File: config.mk
export PLATFORM = ihp-sg13g2
export DESIGN_NAME = hub75_scan_driver
export DESIGN_NICKNAME = d
export VERILOG_FILES = /design/src/rtl/hub75_pkg.sv /design/src/rtl/hub75_oe_timer.sv /design/src/rtl/hub75_scan_driver.sv
export SDC_FILE = /design/constraint.sdc
export NUM_CORES = 1
export LEC_CHECK = 0
export ABC_AREA = 1
export BUFFER_PORTS_ARGS = -buffer_cell sg13g2_buf_2
export CAP_MARGIN = 20
export CORE_MARGIN = 24
export CORE_UTILIZATION = 45
export CTS_CLUSTER_SIZE = 4
export DETAILED_ROUTE_END_ITERATION = 10
export GPL_TIMING_DRIVEN = 0
export PLACE_DENSITY = 0.79
export SLEW_MARGIN = 20
export SYNTH_ARGS = -nofsm -noshare
export SYNTH_HDL_FRONTEND = slang
export SYNTH_SLANG_ARGS = --single-unit
File: constraint.sdc
create_clock -name clk -period 1.38 [get_ports clk]
set_clock_uncertainty 0.1 [all_clocks]
set_input_delay 0.207 -clock clk [delete_from_list [all_inputs] [get_ports clk]]
set_output_delay 0.207 -clock clk [all_outputs]
set_load 0.05 [all_outputs]
File: src/rtl/hub75_pkg.sv
// ---------------------------------------------------------------------------
// hub75_pkg
//   Shared constants and types for the HUB75 scan driver: panel geometry,
//   address/counter widths, the scan FSM state encoding and the pixel bundle.
// ---------------------------------------------------------------------------
package hub75_pkg;

   localparam int unsigned COLUMNS = 64;
   localparam int unsigned LINES   = 32;

   localparam int unsigned COL_W   = $clog2(COLUMNS);
   localparam int unsigned LINE_W  = $clog2(LINES);
   localparam int unsigned CNT_W   = 16;

   localparam logic [COL_W-1:0] LAST_COLUMN = COL_W'(COLUMNS - 1);

   typedef enum logic [1:0] {
      ST_SHIFT = 2'd0,
      ST_WAIT  = 2'd1,
      ST_BLANK = 2'd2,
      ST_LATCH = 2'd3
   } hub75_state_t;

   // One column's worth of serial data: upper half (1) and lower half (2).
   typedef struct packed {
      logic r1;
      logic g1;
      logic b1;
      logic r2;
      logic g2;
      logic b2;
   } hub75_pix_t;

endpackage

File: src/rtl/hub75_oe_timer.sv
// ---------------------------------------------------------------------------
// hub75_oe_timer
//   Display-time counter and registered output-enable for the panel.
//   The counter is cleared and the panel enabled by start_i (the LATCH
//   cycle); it then counts every enabled cycle and disables the panel after
//   exactly DISPLAY_CYCLES cycles. Output enable stays high out of reset
//   until the first start_i.
//
//   Ports
//     clk      in   clock
//     rst_n    in   asynchronous active-low reset
//     start_i  in   restart the display window (held for one cycle)
//     oe_n_o   out  registered panel output enable, active-low
//     done_o   out  display window ends at the end of the current cycle or
//                   has already ended
// ---------------------------------------------------------------------------
module hub75_oe_timer
   import hub75_pkg::*;
#(
   parameter int unsigned DISPLAY_CYCLES = 256
) (
   input  logic clk,
   input  logic rst_n,
   input  logic start_i,
   output logic oe_n_o,
   output logic done_o
);

   localparam logic [CNT_W-1:0] LAST_COUNT = CNT_W'(DISPLAY_CYCLES - 1);

   logic [CNT_W-1:0] cnt_q, cnt_d;
   logic             oe_n_q, oe_n_d;

   always_comb begin
      cnt_d  = cnt_q;
      oe_n_d = oe_n_q;
      if (start_i) begin
         cnt_d  = '0;
         oe_n_d = 1'b0;
      end else if (!oe_n_q) begin
         cnt_d = cnt_q + CNT_W'(1);
         if (cnt_q == LAST_COUNT) begin
            oe_n_d = 1'b1;
         end
      end
   end

   always_ff @(posedge clk or negedge rst_n) begin
      if (!rst_n) begin
         cnt_q  <= '0;
         oe_n_q <= 1'b1;
      end else begin
         cnt_q  <= cnt_d;
         oe_n_q <= oe_n_d;
      end
   end

   assign oe_n_o = oe_n_q;
   // The counter freezes at DISPLAY_CYCLES, so ">=" covers both the final
   // enabled cycle and every cycle after it.
   assign done_o = (cnt_q >= LAST_COUNT);

endmodule

File: src/rtl/hub75_scan_driver.sv
// ---------------------------------------------------------------------------
// hub75_scan_driver
//   Scans a 64x32 HUB75 panel (two half-panels, 1 bit per colour). For each
//   line the pattern source is addressed column by column, the six pixel
//   bits are shifted out with two clk cycles per column, the line is latched
//   and its row address applied, and the next line is shifted while the
//   latched one is displayed for DISPLAY_CYCLES cycles.
//
//   Ports
//     clk                      in   clock
//     rst_n                    in   asynchronous active-low reset
//     line[4:0]                out  line address to the pattern source
//     column[5:0]              out  column address to the pattern source
//     r1,g1,b1,r2,g2,b2        in   pixel bits for (line, column)
//     hub_clk                  out  panel shift clock
//     hub_lat                  out  panel latch
//     hub_oe_n                 out  panel output enable, active-low
//     hub_addr[4:0]            out  panel row select A..E
//     hub_r1..hub_b2           out  panel serial data
//   All outputs are registered.
// ---------------------------------------------------------------------------
module hub75_scan_driver
   import hub75_pkg::*;
#(
   parameter int unsigned DISPLAY_CYCLES = 256
) (
   input  logic              clk,
   input  logic              rst_n,
   output logic [LINE_W-1:0] line,
   output logic [COL_W-1:0]  column,
   input  logic              r1,
   input  logic              g1,
   input  logic              b1,
   input  logic              r2,
   input  logic              g2,
   input  logic              b2,
   output logic              hub_clk,
   output logic              hub_lat,
   output logic              hub_oe_n,
   output logic [LINE_W-1:0] hub_addr,
   output logic              hub_r1,
   output logic              hub_g1,
   output logic              hub_b1,
   output logic              hub_r2,
   output logic              hub_g2,
   output logic              hub_b2
);

   hub75_state_t      state_q, state_d;
   logic              phase_q, phase_d;
   logic [COL_W-1:0]  column_q, column_d;
   logic [LINE_W-1:0] line_q, line_d;
   logic              displayed_q, displayed_d;
   logic              hub_clk_q, hub_clk_d;
   logic              hub_lat_q, hub_lat_d;
   logic [LINE_W-1:0] hub_addr_q, hub_addr_d;
   hub75_pix_t        pix_q, pix_d;

   hub75_pix_t        pix_in;
   logic              oe_done;
   logic              show_done;

   assign pix_in = '{r1: r1, g1: g1, b1: b1, r2: r2, g2: g2, b2: b2};

   // Before the first latch nothing is on the panel, so there is nothing to
   // wait for.
   assign show_done = !displayed_q || oe_done;

   hub75_oe_timer #(
      .DISPLAY_CYCLES (DISPLAY_CYCLES)
   ) u_oe_timer (
      .clk     (clk),
      .rst_n   (rst_n),
      .start_i (state_q == ST_LATCH),
      .oe_n_o  (hub_oe_n),
      .done_o  (oe_done)
   );

   always_comb begin
      state_d     = state_q;
      phase_d     = phase_q;
      column_d    = column_q;
      line_d      = line_q;
      displayed_d = displayed_q;
      pix_d       = pix_q;
      hub_addr_d  = hub_addr_q;

      case (state_q)
         ST_SHIFT: begin
            phase_d = ~phase_q;
            if (!phase_q) begin
               pix_d = pix_in;
            end else begin
               column_d = column_q + COL_W'(1);
               // WAIT is passed through in zero cycles when the display
               // window is already over, giving a max(128, DISPLAY_CYCLES)+2
               // line period.
               if (column_q == LAST_COLUMN) begin
                  state_d = show_done ? ST_BLANK : ST_WAIT;
               end
            end
         end
         ST_WAIT: begin
            if (show_done) begin
               state_d = ST_BLANK;
            end
         end
         ST_BLANK: begin
            state_d = ST_LATCH;
         end
         ST_LATCH: begin
            state_d     = ST_SHIFT;
            line_d      = line_q + LINE_W'(1);
            displayed_d = 1'b1;
         end
         default: begin
            state_d = ST_SHIFT;
         end
      endcase

      // Strobe outputs are decoded from the next state so that they are
      // registered yet coincide with the state they belong to.
      hub_clk_d = (state_d == ST_SHIFT) && phase_d;
      hub_lat_d = (state_d == ST_LATCH);
      if (state_d == ST_LATCH) begin
         hub_addr_d = line_q;
      end
   end

   always_ff @(posedge clk or negedge rst_n) begin
      if (!rst_n) begin
         state_q     <= ST_SHIFT;
         phase_q     <= 1'b0;
         column_q    <= '0;
         line_q      <= '0;
         displayed_q <= 1'b0;
         hub_clk_q   <= 1'b0;
         hub_lat_q   <= 1'b0;
         hub_addr_q  <= '0;
         pix_q       <= '0;
      end else begin
         state_q     <= state_d;
         phase_q     <= phase_d;
         column_q    <= column_d;
         line_q      <= line_d;
         displayed_q <= displayed_d;
         hub_clk_q   <= hub_clk_d;
         hub_lat_q   <= hub_lat_d;
         hub_addr_q  <= hub_addr_d;
         pix_q       <= pix_d;
      end
   end

   assign line     = line_q;
   assign column   = column_q;
   assign hub_clk  = hub_clk_q;
   assign hub_lat  = hub_lat_q;
   assign hub_addr = hub_addr_q;
   assign hub_r1   = pix_q.r1;
   assign hub_g1   = pix_q.g1;
   assign hub_b1   = pix_q.b1;
   assign hub_r2   = pix_q.r2;
   assign hub_g2   = pix_q.g2;
   assign hub_b2   = pix_q.b2;

endmodule

* Yosys cells after proc, flatten, opt, wreduce, memory -nomap -nowiden *
Cells that the tools add are included.

cells by class
  add/sub/neg operators = 3
  $lt $le $gt $ge = 1
  equality and inequality tests = 7
  multiplexer cells = 11
  bitwise operators = 1
  reductions and logical operators = 7

operators with widths
  operator                                                             number
  two-way mux 16 bit                                                   2
  adder 16 x 1 -> 16 bit (second input constant)                       1
  equality test 16 x 8 -> 1 bit (second input constant)                1
  greater-or-equal comparator 16 x 8 -> 1 bit (second input constant)  1
  two-way mux 2 bit                                                    4
  one-hot mux 2 bit (4 select lines)                                   1
  adder 6 x 1 -> 6 bit (second input constant)                         1
  equality test 2 bit (second input constant)                          3
  equality test 6 bit (second input constant)                          1
  adder 5 x 1 -> 5 bit (second input constant)                         1
  zero test 2 bit                                                      2
  two-way mux 1 bit                                                    4
  AND reduction 2 bit                                                  2
  equality test 2 x 1 -> 1 bit (second input constant)                 1
  != test 2 x 1 -> 1 bit (second input constant)                       1
  logical AND 1 bit                                                    1
  zero test 1 bit                                                      1
  logical OR 1 bit                                                     1
  inverter 1 bit                                                       1

storage, ports and cells
  register bits = 45
  input port bits = 8
  output and inout bits = 25
  word-level logic and storage cells = 46

* Logic depth before layout (Yosys ltp) *
  depth after elaboration = 8
  depth in mapped cells = 9
  depth with buffers taken out = 9

* Cells and area by module *
A second synthesis with hierarchy kept.

unflattened totals
  cell total of the unflattened synthesis = 195
  area total of the unflattened synthesis = 3558.0 um^2

modules (own cells, without submodules)
  module             instances  cells each  area an instance (um^2)  sequential area each (um^2)
  hub75_scan_driver  1          97          2072.0                   1371.7
  hub75_oe_timer     1          98          1486.0                   832.8

* Least setup slack after synthesis *
No wires, ideal clock.

  path kind = register -> register
  from = register u_oe_timer.cnt_q[6]
  to = register u_oe_timer.cnt_q[15]
  library setup time = 0.120 ns
  arrival time = 0.996 ns
  data required time = 1.160 ns
  slack = 0.165 ns
  cell stages (with the launch flop) = 9
  path buffers = 0
  period minus slack after synthesis = 1.215 ns
  path through = dfrbpq_1 > nand2_2 > or2_2 > nor3_2 > nand4_1 > nor3_2 > nand2_2 > nand2b_2 > nor2b_2

between the ends
  cells in the longest elaborated chain, start to end = 3

RTL lines
  item                    line                  text
  from (decl)             hub75_oe_timer.sv:31  logic [CNT_W-1:0] cnt_q, cnt_d;
  from (signal assigned)  hub75_oe_timer.sv:53  cnt_q <= cnt_d;
  adder 16 x 1 -> 16 bit  hub75_oe_timer.sv:41  cnt_d = cnt_q + CNT_W'(1);
  two-way mux 16 bit      hub75_oe_timer.sv:40  end else if (!oe_n_q) begin
  two-way mux 16 bit      hub75_oe_timer.sv:37  if (start_i) begin

No other way between the ends. The select of a mux whose other input is x is not followed.
A chain may end at the register's enable or synchronous reset.

* Final worst setup path *
  from = register u_oe_timer.cnt_q[0]
  to = register u_oe_timer.cnt_q[15]

The elaborated chain is that of the path after synthesis.

==> run_results.csv <==
group,metric,value,unit
sta,tightest_slew,224.3,ps
yosys,yosysWarnings,1,
yosys,synth.avg_cell_area,18.70,sq um
yosys,ys_types,24,
critical_path,r2r-start,"u_oe_timer.cnt_q[0]",
placed_design,dp_slack,43.08,ps
yosys,synth_cells,186,
grt,grt_pass1_wl,8956,um
clock_network,cts.path.max_buffers,2,
critical_path,reg2regPathDepth,9,
grt,grt_pass1_vias,1406,
routing,post_drt_wl_per_cell,23.12,um
placed_design,post_dp_cell_area,3848,sq um
yosys,ys_ff_latch,45,
clock_network,cts_tree,"done",
critical_path,path_max_fanout,3,
clock_network,numCtsBuffers,9,
grt,grt_start_max_net_pins,9,
layout,areaGrowthSynthToFinish,17.42,%
die,initial_core_util,47.62,%
routing,vias_per_cell,5.572,
sta,fin_crit_sh,96.59,%
layout,fin_area,4084,sq um
critical_path,cp-start-kind,"flip-flop",
hold_path,min_from,"b1",
clock_network,cts_root_buf,"buf_4",
sta,slew_viol_final,0,
layout,layout_common_cells,"37 x dfrbpq_1, 33 x buf_2, 28 x nor2_1, 26 x inv_1, 22 x buf_1",
clock_network,clk_latency,230,ps
die,tap_cells,0,
power_and_ir_drop,switching_share,13.44,%
placed_design,dpl.hpwl,4392,um
sta,fmax,0.7502,GHz
power_and_ir_drop,irDropWorstVdd,0.003975,V
grt,grtUsageTotal,4.440,%
layout,seqCellArea,2219,sq um
placed_design,port_buffers,32,
critical_path,worst-r2r-setup-slack,50,ps
power_and_ir_drop,p_comb_share,2.3,%
power_and_ir_drop,p_sw,0.3122,mW
die,fp-row-count,22,
layout,fin_nets,257,
layout,n_antenna_cell,0,
yosys,synthFlopType,"dfrbpq_1",
power_and_ir_drop,p_seq_share,75.4,%
yosys,syn-num-nets,194,
clock_network,clk_pin_slew,40,ps
die,num_io_pins,33,
yosys,synth.cell_area,3478,sq um
routing,ant_nets,0,
sta,setup_viol,0,
grt,antenna_found_initial,0,
sta,post-route-min-period,1333,ps
routing,vias,1393,
grt,grt.overflow.total,0,
critical_path,worstPathRequired,1390,ps
critical_path,cp-end-kind,"flip-flop",
yosys,synth-seq-area-share,63.38,%
power_and_ir_drop,power_frac_clock,22.3,%
routing,drcViolationCount,0,
clock_network,hold_buffers,0,
sta,finalWorstSetupSlack,47.08,ps
clock_network,cts.htree.levels,3,
hold_path,hold_path.class,"input port to flip-flop",
hold_path,hold-path-endpoint,"hub_b1",
routing,first_pass_iters,4,
die,die-area,18470,sq um
sta,slew_headroom,91.05,%
routing,drt_iter0_drc,101,
power_and_ir_drop,power_density,568.6,nW/um^2
critical_path,r2r-end,"u_oe_timer.cnt_q[15]",
sta,drv_fanout,0,
layout,multi_input_area,1134,sq um
power_and_ir_drop,leakage,222.6,nW
sta,rsz0062_at_grt,"true",
die,die_w,135.9,um
hold_path,min_path_cells,2,
sta,hold_viol_final,0,
layout,post-route-util,55.91,%
clock_network,clkSinkCount,45,
die,core,7305,sq um
placed_design,gp_congestion,0.5015,
die,fp.dieH,135.9,um
power_and_ir_drop,p_int,2.010,mW
critical_path,critical_path_class,"flip-flop to flip-flop",
layout,n_fill_cell,398,
critical_path,crit_arrival,1340,ps
layout,final_common_cell,"dfrbpq_1",
routing,wl,5780,um
run_status,status,"finished, final reports clean",
layout,drive_gt1_share,24.80,%
job,cap_viol_max_count,0,
state kept, by name, summed over array words and instances (netlist names):
signal and count:
hub_r2 1, hub_g1 1, column 6, state_q 2, hub_g2 1, phase_q 1
u_oe_timer.oe_n_o 1, displayed_q 1, hub_b1 1, hub_addr 5, hub_b2 1, line 5
u_oe_timer.cnt_q 16, hub_clk 1, hub_lat 1, hub_r1 1
Yosys cell counts (3+ instances only):
master     n  area, sq um
a21oi_1    9        81.65
buf_1      3        21.77
dfrbpq_1  45         2204
inv_1     23        125.2
mux2_1     7        127.0
nand2_1   19        137.9
nand2_2    4        43.55
nand2b_1   3        27.22
nand3_1    3        27.22
nor2_1    29        210.5
nor3_1    13        117.9
xnor2_1   11        159.7
per-stage QoR:
step                      setup TNS (ps)  hold WS [ps]  cells  power [mW]
after global routing              -37.28         61.74    250       2.386
after detailed placement               0         182.7    229       1.825
after global placement                 0         180.1    218       1.819
after floorplan                        0         165.9    186       1.790
final                                  0         75.59    250       2.322
after CTS                              0         72.63    242       2.336
worst max-delay path: stages, from the launching register on:
cell	delay, ps
dfrbpq_2	200
nand2_2	60
nor2_2	70
nand2_2	70
nor3_2	130
nand4_1	180
nor3_2	170
nand2_2	100
nand2b_2	50
nor2b_2	90
timing repair:
action	CTS	global route
endpoints found under the setup margin	1	5
setup buffers	1	8
gates cloned	0	0
endpoints found under the hold margin	0	0
resized for setup	0	11
pin swaps	1	6
kinds of logic (layout without fill, tap and decap cells):
family / after synthesis / count (layout) / synth area share, %
muxes: 7 / 7 / 3.652
AOI/OAI and AO/OA: 13 / 13 / 3.546
buffers and inverters: 26 / 90 / 4.225
xor gates and xnor gates: 11 / 11 / 4.591
DFF: 45 / 45 / 63.38
and+or+nand+nor: 84 / 84 / 20.61
layer usage:
| metal | global-route usage [%] | wire [um] |
|---|---|---|
| Metal4 | 0 | 89 |
| Metal3 | 6.556 | 2430 |
| Metal5 | 0 | 0 |
| Metal2 | 11.83 | 3260 |
power by group through the flow:
stage	clock [mW]	combinational (mW)	sequential, mW
after detailed placement	0	0.0551	1.77
after global placement	0	0.0487	1.77
after CTS	0.532	0.0555	1.75
final	0.518	0.0541	1.75
after floorplan	0	0.00417	1.79
after global routing	0.579	0.0592	1.75
worst max-delay path by stage:
stage / from / to / slack [ps] / depth (start not counted)
2_1_floorplan: u_oe_timer.cnt_q[6] / u_oe_timer.cnt_q[15] / 160 / 8
3_3_place_gp: u_oe_timer.cnt_q[0] / u_oe_timer.cnt_q[15] / 80 / 9
4_1_cts: u_oe_timer.cnt_q[0] / u_oe_timer.cnt_q[15] / 30 / 9
6_report: u_oe_timer.cnt_q[0] / u_oe_timer.cnt_q[15] / 50 / 9
5_1_grt: u_oe_timer.cnt_q[0] / u_oe_timer.cnt_q[15] / -40 / 9
3_5_place_dp: u_oe_timer.cnt_q[0] / u_oe_timer.cnt_q[15] / 40 / 9
cell type report:
| cell class | count | share of cell area, % |
|---|---|---|
| sequential | 45 | 54.33 |
| clock buffer | 9 | 3.199 |
| clock inverter | 3 | 0.3998 |
| inverter | 23 | 3.065 |
| buffer | 3 | 0.5331 |
| multi-input combinational | 115 | 27.77 |
| timing repair buffer | 52 | 10.71 |
Power figures use the tool's default switching activity.
